`config.mk`:
```
export PLATFORM = ihp-sg13g2
export DESIGN_NAME = shift_xfer_arbiter
export DESIGN_NICKNAME = d
export VERILOG_FILES = /design/src/rtl/shift_xfer_arbiter_pkg.sv /design/src/rtl/shift_xfer_arbiter_rr_arb2.sv /design/src/rtl/shift_xfer_arbiter.sv
export SDC_FILE = /design/constraint.sdc
export NUM_CORES = 1
export LEC_CHECK = 0
export BUFFER_PORTS_ARGS = -buffer_cell sg13g2_buf_1
export CORE_UTILIZATION = 32
export DETAILED_ROUTE_END_ITERATION = 16
export GPL_TIMING_DRIVEN = 0
export PLACE_DENSITY_LB_ADDON = 0.25
export SLEW_MARGIN = 30
export SYNTH_ARGS = -nofsm -noshare
export SYNTH_HDL_FRONTEND = slang
export SYNTH_SLANG_ARGS = --single-unit
```
`constraint.sdc`:
```
create_clock -name CLK -period 0.9 [get_ports CLK]
set_input_delay 0.18 -clock CLK [delete_from_list [all_inputs] [get_ports CLK]]
set_output_delay 0.18 -clock CLK [all_outputs]
set_load 0.05 [all_outputs]
```
`src/rtl/shift_xfer_arbiter_pkg.sv`:
```
// Shared types and constants for the shift-register transfer arbiter.
package shift_xfer_arbiter_pkg;

  typedef enum logic [1:0] {
    ST_IDLE  = 2'd0,
    ST_SHIFT = 2'd1,
    ST_FIN   = 2'd2
  } state_t;

  localparam logic DIR_LEFT  = 1'b1;
  localparam logic DIR_RIGHT = 1'b0;

  localparam logic ID_A = 1'b0;
  localparam logic ID_B = 1'b1;

endpackage

```
`src/rtl/shift_xfer_arbiter_rr_arb2.sv`:
```
// Two-requester round-robin arbiter; the priority pointer moves only when a grant is taken.
module shift_xfer_arbiter_rr_arb2 (
  input  logic CLK,
  input  logic RST,
  input  logic en,
  input  logic req_a,
  input  logic req_b,
  output logic gnt_a,
  output logic gnt_b
);

  logic prio_b;

  // A grant is always an acceptance, since it is only raised for an active request.
  always_comb begin
    gnt_a = 1'b0;
    gnt_b = 1'b0;
    if (en) begin
      if (req_a && (!req_b || !prio_b)) gnt_a = 1'b1;
      else if (req_b)                   gnt_b = 1'b1;
    end
  end

  always_ff @(posedge CLK) begin
    if (!RST)       prio_b <= 1'b0;
    else if (gnt_a) prio_b <= 1'b1;
    else if (gnt_b) prio_b <= 1'b0;
  end

endmodule

```
`src/rtl/shift_xfer_arbiter.sv`:
```
// Arbitrates two requesters onto a serial shift register, loads a word and returns the bits it displaced.
//   state    | meaning
//   ST_IDLE  | waiting for a request; arbiter enabled
//   ST_SHIFT | WIDTH shift cycles, driving SR_SI and capturing SR_SO
//   ST_FIN   | one-cycle DONE with captured word on RD_DATA
module shift_xfer_arbiter
  import shift_xfer_arbiter_pkg::*;
#(
  parameter int WIDTH = 5
) (
  input  logic             CLK,
  input  logic             RST,
  input  logic             A_VALID,
  output logic             A_READY,
  input  logic [WIDTH-1:0] A_DATA,
  input  logic             A_DIR,
  input  logic             B_VALID,
  output logic             B_READY,
  input  logic [WIDTH-1:0] B_DATA,
  input  logic             B_DIR,
  output logic             SR_SHIFT,
  output logic             SR_SI,
  output logic             SR_LR,
  input  logic             SR_SO,
  output logic             BUSY,
  output logic             DONE,
  output logic             DONE_ID,
  output logic [WIDTH-1:0] RD_DATA
);

  localparam int CNT_W = $clog2(WIDTH);
  localparam logic [CNT_W-1:0] LAST = CNT_W'(WIDTH - 1);

  state_t           state, state_nxt;
  logic [CNT_W-1:0] cnt;
  logic [WIDTH-1:0] data_q, cap_q, cap_nxt, rd_q;
  logic             dir_q, id_q;
  logic             gnt_a, gnt_b, accept;

  shift_xfer_arbiter_rr_arb2 u_rr_arb2 (
    .CLK   (CLK),
    .RST   (RST),
    .en    ((state == ST_IDLE) && RST),
    .req_a (A_VALID),
    .req_b (B_VALID),
    .gnt_a (gnt_a),
    .gnt_b (gnt_b)
  );

  assign accept  = gnt_a | gnt_b;
  assign A_READY = gnt_a;
  assign B_READY = gnt_b;

  always_ff @(posedge CLK) begin
    if (!RST) state <= ST_IDLE;
    else      state <= state_nxt;
  end

  always_comb begin
    state_nxt = state;
    case (state)
      ST_IDLE:  if (accept) state_nxt = ST_SHIFT;
      ST_SHIFT: if (cnt == LAST) state_nxt = ST_FIN;
      ST_FIN:   state_nxt = ST_IDLE;
      default:  state_nxt = ST_IDLE;
    endcase
  end

  always_comb begin
    SR_SHIFT = 1'b0;
    SR_SI    = 1'b0;
    BUSY     = 1'b0;
    DONE     = 1'b0;
    DONE_ID  = ID_A;
    case (state)
      ST_SHIFT: begin
        SR_SHIFT = 1'b1;
        SR_SI    = (dir_q == DIR_LEFT) ? data_q[LAST - cnt] : data_q[cnt];
        BUSY     = 1'b1;
      end
      ST_FIN: begin
        BUSY    = 1'b1;
        DONE    = 1'b1;
        DONE_ID = id_q;
      end
      default: ;
    endcase
  end

  // Direction register doubles as SR_LR so the datapath's SO stays stable between transfers.
  assign SR_LR   = dir_q;
  assign RD_DATA = rd_q;
  assign cap_nxt = (dir_q == DIR_LEFT) ? {cap_q[WIDTH-2:0], SR_SO} : {SR_SO, cap_q[WIDTH-1:1]};

  always_ff @(posedge CLK) begin
    if (!RST) begin
      cnt    <= '0;
      data_q <= '0;
      dir_q  <= DIR_LEFT;
      id_q   <= ID_A;
      cap_q  <= '0;
      rd_q   <= '0;
    end else if (accept) begin
      cnt    <= '0;
      data_q <= gnt_b ? B_DATA : A_DATA;
      dir_q  <= gnt_b ? B_DIR : A_DIR;
      id_q   <= gnt_b ? ID_B : ID_A;
    end else if (state == ST_SHIFT) begin
      cap_q <= cap_nxt;
      if (cnt == LAST) begin
        cnt  <= '0;
        rd_q <= cap_nxt;
      end else begin
        cnt <= cnt + 1'b1;
      end
    end
  end

endmodule
```
==> out/qor.csv, run 1 <==
metric,value,unit
worstPathCellList,buf_8 > nand2b_1 > a21oi_2 > o21ai_1 > a221oi_1 > buf_4,
syn_inst,139,
status,finished with violations,
detail-route-antenna-nets,0,
grt_pass1_wl,7600,um
die_h,118,um
worstHoldStart,RST,
clock_sinks,23,
use_metal2,14.6,%
tightest_slew,0.221,ns
place.detailed.hpwl,3400,um
drv_slew,0,
taps,0,
drt_wl_total,4760,um
grtUsagemetal3,6.35,%
yosysTopAreaCellShare,51.0,%
cts_buffers,5,
insertion_delay,0.20,ns
slowest_stage,dfrbpq_2,
setup_viol_count_final,23,
r2r-start,state[1]$_SDFFE_PN0P_,
slowest_delay,0.20,ns
power_leakage,224,nW
worst_hold_path.num_cells,2,
syn_area,0.00221,mm2
gr-total-overflow,0,
critPathRequiredTime,0.72,ns
critPathKind,reg2out,
min_period,1.28,ns
finClkSkew,0.00909,ns
maxCapViolations,0,
power.density,714,mW/mm2
violations,setup timing,
yosysUniqueCellTypes,27,
rrSetupSlack,-0.20,ns
drt_pass1_iterations,4,
cts-hold-fix-buffers,0,
reg2regPathDepth,7,
rr_endpoint,SR_LR$_SDFFE_PN1P_,
drc,0,
avgSynthCellArea,15.9,um2
crit_fanout,8,
initial_core_util,33.7,%
pre_cts_ws,-0.425,ns
cts_max_level,2,
cts_root_buf,buf_4,
clkSlewWorstSetupHoldPaths,0.05,ns
path_buf_inv,2,
slew-limit-headroom,91.2,%
final_nets,241,
busiest_layer,Metal2,
drive_above_1_share,23.2,%
ioPinCount,30,
rsz0062_at_grt,true,
dpl-instance-area,0.00267,mm2
ir_worst_vdd,0.0110,V
grtUsageTotal,5.06,%
gp_congestion,0.495,
grt_start_max_net_pins,9,
hold_viol,0,
antenna_found_initial,0,
period_share,142,%
wl_per_cell,21.2,um
finalPower,2.37,mW
vias,1160,
crit_path_start_kind,flip-flop,
grt_pass1_vias,1228,
rows,21,
fmaxAchievable,784,MHz
ys_ff_latch,23,
areaGrowthSynthToFinish,50.4,%
ys_warn_count,1,
seq_area_frac_synth,51.0,%
core_area,0.00655,mm2
use_metal4,0.444,%
post-route-cell-area,0.00332,mm2
viasPerCell,5.18,
hold_path_class,in2reg,
dieArea,0.0139,mm2
cts_tree,done,
crit_path_end_kind,output pin,
portBuffers,28,
drv_fanout,0,
setup_slack,-0.376,ns
antennaDiodeCount,0,
ys_top_cells_by_area,"dfrbpq_1, nor2_1, mux2_1, nor3_1, o21ai_1",
whs_endpoint,SR_LR$_SDFFE_PN1P_,
critical-path-top-delay-family,compound AO/OA/AOI/OAI gates,
drt_iter0_markers,64,
die_width,118,um
ctsLongestPathBuffers,2,
synth_top_cell_by_area,dfrbpq_1,
arrival,1.10,ns
[worst max path at each step]
| stage | cells after the start | to | slack, ns | from |
|---|---|---|---|---|
| finish | 6 | SR_SI | -0.38 | cnt[0]$_SDFFE_PP0P_ |
| global route | 6 | SR_SI | -0.46 | cnt[0]$_SDFFE_PP0P_ |
| CTS | 6 | SR_SI | -0.39 | cnt[0]$_SDFFE_PP0P_ |
| detailed placement | 6 | B_READY | -0.43 | A_VALID |
| global placement | 5 | A_READY | -0.31 | B_VALID |
| floorplan | 5 | SR_SI | -0.29 | cnt[0]$_SDFFE_PP0P_ |
[cell families (layout without fill, tap and decap cells)]
| group | count (synthesis) | after routing | share of synthesized area [%] |
|---|---|---|---|
| flops | 23 | 23 | 51.0 |
| compound gates | 27 | 27 | 12.3 |
| buf+inv | 15 | 78 | 5.26 |
| mux | 6 | 6 | 4.93 |
| xor+xnor | 1 | 1 | 0.657 |
| other cells | 1 | 23 | 0.329 |
| simple gates | 66 | 66 | 25.5 |
[final cells by class]
type                    instances  area (um2)
fillers                       393        3230
flip-flops and latches         23        1140
multi-input cells             100        1010
repair buffers                 58         797
tie cells                      23         167
clock buffers                   6        79.8
plain buffers                   5        72.6
inverters                       8        54.4
clock inverters                 1        5.44
[power by group]
group / total [mW] / internal, mW / switching (mW)
Combinational: 0.425 / 0.225 / 0.200
Clock: 0.460 / 0.221 / 0.239
Sequential: 1.48 / 1.46 / 0.0270
[metal layers]
metal / vias up / wire length (um)
Metal5: - / 2
Metal4: 2 / 181
Metal3: 29 / 1740
Metal2: 486 / 2840
Metal1: 643 / -
[cell usage after synthesis]
| master | count |
|---|---|
| a22oi_1 | 7 |
| and2_1 | 2 |
| nand3_1 | 5 |
| inv_4 | 1 |
| nand2_1 | 8 |
| buf_2 | 4 |
| nand2b_1 | 3 |
| or2_1 | 1 |
| inv_1 | 6 |
| o21ai_1 | 9 |
| nor2_1 | 22 |
| buf_1 | 2 |
| xnor2_1 | 1 |
| tiehi | 1 |
| mux2_1 | 6 |
| buf_4 | 1 |
| and3_1 | 2 |
| a221oi_1 | 2 |
| a21oi_1 | 8 |
| nor2b_1 | 8 |
| dfrbpq_1 | 23 |
| nand2b_2 | 1 |
| nor2_2 | 1 |
| nand4_1 | 2 |
| a21o_1 | 1 |
| inv_2 | 1 |
| nor3_1 | 11 |
[registers in the layout (all words and copies together) (netlist names)]
register / count
cap_q: 5
RD_DATA: 5
cnt: 3
u_rr_arb2.prio_b: 1
id_q: 1
SR_LR: 1
state: 2
data_q: 5
[per-stage QoR]
step	TNS (ns)	util, %	hold WS, ns	cells
floorplan	-1.11	-	0.281	161
global placement	-2.86	40.0	0.295	189
detailed placement	-6.95	40.8	0.298	196
CTS	-2.78	49.3	0.136	219
global route	-5.22	50.7	0.138	224
finish	-3.44	50.7	0.140	224
[what timing repair did]
item,4_1_cts,5_1_grt
resized for setup,61,15
setup buffers,19,13
pin swaps,15,12
cloned,0,0
endpoints found under the setup margin,28,25
[placed cells by master (no fill, tap or decap), types with 6 or more instances in the layout]
master,netlist,layout
dfrbpq_1,23,18
nand2_1,8,6
tiehi,1,23
mux2_1,6,6
a22oi_1,7,7
buf_4,1,7
buf_1,2,39
buf_8,0,12
o21ai_1,9,9
nor3_1,11,9
buf_2,4,6
nor2b_1,8,6
nor2_1,22,21
No activity file was read; power rests on OpenSTA's default activity.
==> inputs of run 2 (changes only) <==
--- a/config.mk
+++ b/config.mk
@@ -6,6 +6,8 @@
 export NUM_CORES = 1
 export LEC_CHECK = 0
 export BUFFER_PORTS_ARGS = -buffer_cell sg13g2_buf_1
+export CELL_PAD_IN_SITES_DETAIL_PLACEMENT = 0
+export CELL_PAD_IN_SITES_GLOBAL_PLACEMENT = 1
 export CORE_UTILIZATION = 32
 export DETAILED_ROUTE_END_ITERATION = 16
 export GPL_TIMING_DRIVEN = 0
==> run 2 against run 1 <==
The run still ends with setup timing unresolved. Cell count up 1.3%. Flip-flop and latch count unchanged. Core utilization up 4.5 points. Setup slack better by 0.057 ns. Clock-buffer cell count did not move. Global-route usage up 0.28 points. Via count grew 3.3%. Combinational power increased by 32%. Sequential power about the same. Hold slack improved by 0.0058 ns. Non-clock buffer count grew 3. Critical path type unchanged. Critical endpoint unchanged. Largest power group unchanged. Highest routed layer is now Metal4.
==> out/qor.csv, run 2 (synthesized netlist as in run 1, its figures left out) <==
metric,value,unit,change
critPathKind,reg2out,,
drv_slew,0,,unchanged
reg2regPathDepth,7,,unchanged
grtUsageTotal,5.34,%,+0.28 points
status,finished with violations,,
clkSlewWorstSetupHoldPaths,0.05,ns,about the same
insertion_delay,0.19,ns,about the same
fmaxAchievable,820,MHz,+4.6%
core_area,0.00655,mm2,unchanged
detail-route-antenna-nets,0,,unchanged
gp_congestion,0.487,,-1.5%
power.density,695,mW/mm2,-2.7%
internal_power,2.01,mW,+5.5%
period_share,135,%,-6.3 points
grt_start_max_net_pins,9,,unchanged
rsz0062_at_grt,true,,
layout_commonest_cell,buf_1,,
final_nets,244,,+1.2%
fill_cells,366,,-6.9%
hold_viol,0,,unchanged
layout_common_cells,"buf_1, tiehi, dfrbpq_1",,
dieArea,0.0139,mm2,unchanged
taps,0,,unchanged
viasPerCell,5.28,,+1.9%
crit_path_start_kind,flip-flop,,
place.detailed.hpwl,3470,um,+2.3%
initial_core_util,33.7,%,unchanged
cts_tree,done,,
die_h,118,um,unchanged
areaGrowthSynthToFinish,63.8,%,
cts_buffers,5,,unchanged
antenna_found_initial,0,,unchanged
crit_fanout,8,,unchanged
antennaDiodeCount,0,,unchanged
cts_root_buf,buf_4,,
worst_hold_path.num_cells,2,,unchanged
clockPowerShare,18.6,%,-0.8 points
arrival,1.04,ns,-0.06 ns
power_leakage,216,nW,-3.6%
seq_area,0.00114,mm2,unchanged
rows,21,,unchanged
cts-hold-fix-buffers,0,,unchanged
critPathRequiredTime,0.72,ns,about the same
drv_fanout,0,,unchanged
crit_path_end_kind,output pin,,
placedCellCount,196,,unchanged
ioPinCount,30,,unchanged
slew-limit-headroom,91.1,%,about the same
swShare,20.1,%,+0.43 points
min_period,1.22,ns,-0.0567 ns
ir_worst_vdd,0.00535,V,-51%
setup_slack,-0.319,ns,+0.0567 ns
grt_pass1_wl,8170,um,+7.6%
drive_above_1_share,28.6,%,+5.4 points
ctsLongestPathBuffers,2,,unchanged
portBuffers,28,,unchanged
vias,1198,,+3.3%
finClkSkew,0.00633,ns,-0.00277 ns
finalPower,2.51,mW,+6.1%
die_width,118,um,unchanged
pwr-share-seq,59.1,%,-3.5 points
hold_path_class,in2reg,,
rrSetupSlack,-0.16,ns,+0.04 ns
drc,0,,unchanged
setup_viol_count_final,29,,+26%
maxCapViolations,0,,unchanged
clock_sinks,23,,unchanged
gr-total-overflow,0,,unchanged
stdcell_count,227,,+1.3%
p_switching,0.506,mW,+8.4%
multi_input_area,0.00105,mm2,+4.5%
drt_iter0_markers,115,,+80%
drt_wl_total,5170,um,+8.8%
drt_pass1_iterations,4,,unchanged
cts_max_level,2,,unchanged
grt_pass1_vias,1265,,+3.0%
violations,setup timing,,
wl_per_cell,22.8,um,+7.4%
tightest_slew,0.224,ns,+0.00206 ns
pwr-share-comb,22.3,%,+4.4 points
run 2: changes by cell type in the layout (fill, tap and decap cells not counted), sizes merged:
cell	delta
buf	+3
run 2: routing by layer:
layer / vias up / global-route usage (%) / wire length, um
Metal1: 649 / - / -
Metal2: 533 / 14.5 / 2930
Metal3: 16 / 7.76 / 2170
Metal4: 0 / 0 / 74
Metal5: - / 0 / 0
run 2: layout make-up:
type                    count  share of cell area (%)
repair buffers             61                    28.1
plain buffers               5                    2.61
inverters                   8                    1.81
tie cells                  23                    4.61
flip-flops and latches     23                    31.4
clock buffers               6                    2.21
clock inverters             1                   0.150
multi-input cells         100                    29.1
run 2: power groups by stage:
stage	logic, mW	registers, mW	clock network, mW
2_1_floorplan	0.196	1.50	0
3_3_place_gp	0.262	1.50	0
3_5_place_dp	0.274	1.50	0
4_1_cts	0.506	1.48	0.481
5_1_grt	0.600	1.49	0.522
6_report	0.561	1.49	0.466
run 2: timing repair:
item	4_1_cts	5_1_grt
setup buffers	17	16
gates resized for setup	77	27
setup endpoints to repair	29	30
pin swaps	16	14
run 2: worst paths after layout:
path | endpoint | from
worst min register to register | RD_DATA[3]$_SDFFE_PN0P_ | RD_DATA[3]$_SDFFE_PN0P_
worst max-delay path | SR_SI | cnt[2]$_SDFFE_PP0P_
worst max register to register | SR_LR$_SDFFE_PN1P_ | state[1]$_SDFFE_PN0P_
worst min-delay path | SR_LR$_SDFFE_PN1P_ | RST
run 2: through the flow:
stage / setup slack, ns / area (um2) / util [%] / hold slack (ns) / TNS (ns)
2_1_floorplan: -0.291 / 2420 / - / 0.281 / -1.11
3_3_place_gp: -0.322 / 2620 / 40.0 / 0.295 / -3.12
3_5_place_dp: -0.466 / 2670 / 40.8 / 0.300 / -7.58
4_1_cts: -0.335 / 3410 / 52.1 / 0.140 / -2.35
5_1_grt: -0.422 / 3620 / 55.2 / 0.142 / -5.21
6_report: -0.319 / 3620 / 55.2 / 0.145 / -3.04
run 2: critical path, cell delays in order, from the launching register on:
cell      delay [ns]
dfrbpq_1        0.21
buf_8           0.10
and3_1          0.12
o21ai_1         0.07
a221oi_1        0.18
buf_4           0.18
==> inputs of run 3 (changes only) <==
==> constraint.sdc (replaced) <==
create_clock -name CLK -period 1.5 [get_ports CLK]
set_input_delay 0.3 -clock CLK [delete_from_list [all_inputs] [get_ports CLK]]
set_output_delay 0.3 -clock CLK [all_outputs]
set_load 0.05 [all_outputs]
==> run 3 against run 2 <==
The flow now finishes without violations. Wire length down 12%. Power down 47%. Design area down 23%. Critical path type unchanged. Critical endpoint unchanged. Highest routed layer unchanged.
==> out/qor.csv, run 3 (synthesized netlist as in run 1, its figures left out) <==
metric,value,unit,change
core_area,0.00655,mm2,unchanged
pre_cts_ws,-0.120,ns,+0.346 ns
finalPower,1.33,mW,-47%
power_leakage,243,nW,+12%
vias,1079,,-9.9%
arrival,1.13,ns,+0.09 ns
antenna_found_initial,0,,unchanged
finClkSkew,0.00414,ns,-0.00219 ns
slowest_stage,dfrbpq_1,,
worstPathCellList,buf_1 > buf_2 > mux2_1 > a22oi_1 > a221oi_1 > buf_4,,
layout_commonest_cell,buf_1,,
taps,0,,unchanged
initial_core_util,33.7,%,unchanged
rows,21,,unchanged
wl_per_cell,22.0,um,-3.6%
insertion_delay,0.20,ns,about the same
power.density,476,mW/mm2,-31%
min_period,1.43,ns,
drive_above_1_share,11.6,%,-17 points
drc,0,,unchanged
clock_sinks,23,,unchanged
worst_hold_path.num_cells,2,,unchanged
dr_wl_metal4,37,um,-50%
setup_viol_count_final,0,,-100%
detail-route-antenna-nets,0,,unchanged
portBuffers,28,,unchanged
drv_slew,0,,unchanged
drt_pass1_iterations,4,,unchanged
place.detailed.hpwl,3520,um,+1.5%
drt_iter0_markers,90,,-22%
ioPinCount,30,,unchanged
grtUsageTotal,4.67,%,-0.67 points
cts_root_buf,buf_4,,
ctsLongestPathBuffers,2,,unchanged
grt_start_max_net_pins,9,,unchanged
tns,0,ns,+3.04 ns
slowest_delay,0.18,ns,-0.03 ns
drt-metal2-wl,2580,um,-12%
layout_common_cells,"buf_1, tiehi, dfrbpq_1, nor2_1",,
dieArea,0.0139,mm2,unchanged
period_share,95.1,%,
cts_buffers,5,,unchanged
cts-hold-fix-buffers,0,,unchanged
die_h,118,um,unchanged
wl_metal3,1930,um,-11%
cts_max_level,2,,unchanged
viasPerCell,5.21,,-1.2%
crit_path_start_kind,flip-flop,,
crit_fanout,8,,unchanged
cts_tree,done,,
hold_path_class,in2reg,,
clkSlewWorstSetupHoldPaths,0.05,ns,about the same
critPathKind,reg2out,,
final_nets,225,,-7.8%
drt_wl_total,4550,um,-12%
maxCapViolations,0,,unchanged
hold_viol,0,,unchanged
reg2regPathDepth,8,,+1
rsz0062_at_grt,false,,
drv_fanout,0,,unchanged
critPathRequiredTime,1.20,ns,+0.48 ns
die_width,118,um,unchanged
crit_path_end_kind,output pin,,
grt_pass1_wl,7100,um,-13%
tightest_slew,0.222,ns,-0.00173 ns
slew-limit-headroom,91.2,%,about the same
antennaDiodeCount,0,,unchanged
gr-total-overflow,0,,unchanged
areaGrowthSynthToFinish,26.7,%,
ir_worst_vdd,0.00144,V,-73%
gp_congestion,0.477,,-2.0%
status,finished clean,,
fmaxAchievable,701,MHz,
grt_pass1_vias,1105,,-13%
setup_slack,0.0737,ns,+0.393 ns
## run 3: cell types whose count changed in the layout (fill, tap and decap cells not counted), moves of 2 or more
cell,previous run,this run
nor2_2,6,1
buf_4,6,11
nor3_1,4,11
nand2_1,5,8
nor2_1,17,22
dfrbpq_1,18,22
nand2_2,3,0
buf_16,11,0
nor3_2,7,0
buf_1,38,34
buf_8,12,1
inv_1,5,7
dfrbpq_2,5,1
## run 3: worst max-delay path: cells and delay by family, from the launching register on
family | cells | cell delay (ns)
AO/OA/AOI/OAI | 2 | 0.24
buffers and inverters | 3 | 0.37
flip-flops | 1 | 0.18
multiplexers | 1 | 0.15
## run 3: area by class of cell
type	count	area [um2]
flip-flops and latches	23	1130
clock buffers	5	72.6
repair buffers	41	356
clock inverters	1	5.44
multi-input cells	100	962
plain buffers	6	56.2
tie cells	23	167
inverters	8	50.8
fillers	423	3760
## run 3: what timing repair did
action	in CTS	in global routing
gates resized for setup	8	9
setup buffers	4	2
pin swaps	3	3
endpoints found under the setup margin	5	4
## run 3: final timing paths
path	to	slack, ns	from
setup / recovery	SR_SI	0.07	cnt[2]$_SDFFE_PP0P_
hold / removal	SR_LR$_SDFFE_PN1P_	0.28	RST
setup reg to reg	RD_DATA[0]$_SDFFE_PN0P_	0.36	state[1]$_SDFFE_PN0P_
hold reg to reg	RD_DATA[2]$_SDFFE_PN0P_	0.31	RD_DATA[2]$_SDFFE_PN0P_
## run 3: per-layer routing
metal,GRT usage [%],part of all wire (%),vias to the layer above
Metal1,-,-,609
Metal2,12.2,57,459
Metal3,7.12,42,11
Metal4,0,0.81,0
Metal5,0,0,-
## run 3: metrics by stage
step | utilization (%) | hold slack [ns] | cell area (um2) | cells
3_3_place_gp | 39.2 | 0.292 | 2570 | 189
3_5_place_dp | 40.0 | 0.298 | 2620 | 196
4_1_cts | 42.0 | 0.279 | 2750 | 206
5_1_grt | 42.7 | 0.277 | 2800 | 207
2_1_floorplan | - | 0.271 | 2370 | 161
6_report | 42.7 | 0.280 | 2800 | 207
## run 3: report_power, final
part           switching [mW]  internal [mW]  total, mW
registers              0.0161          0.872      0.888
clock network           0.146          0.125      0.272
logic                   0.104         0.0698      0.174
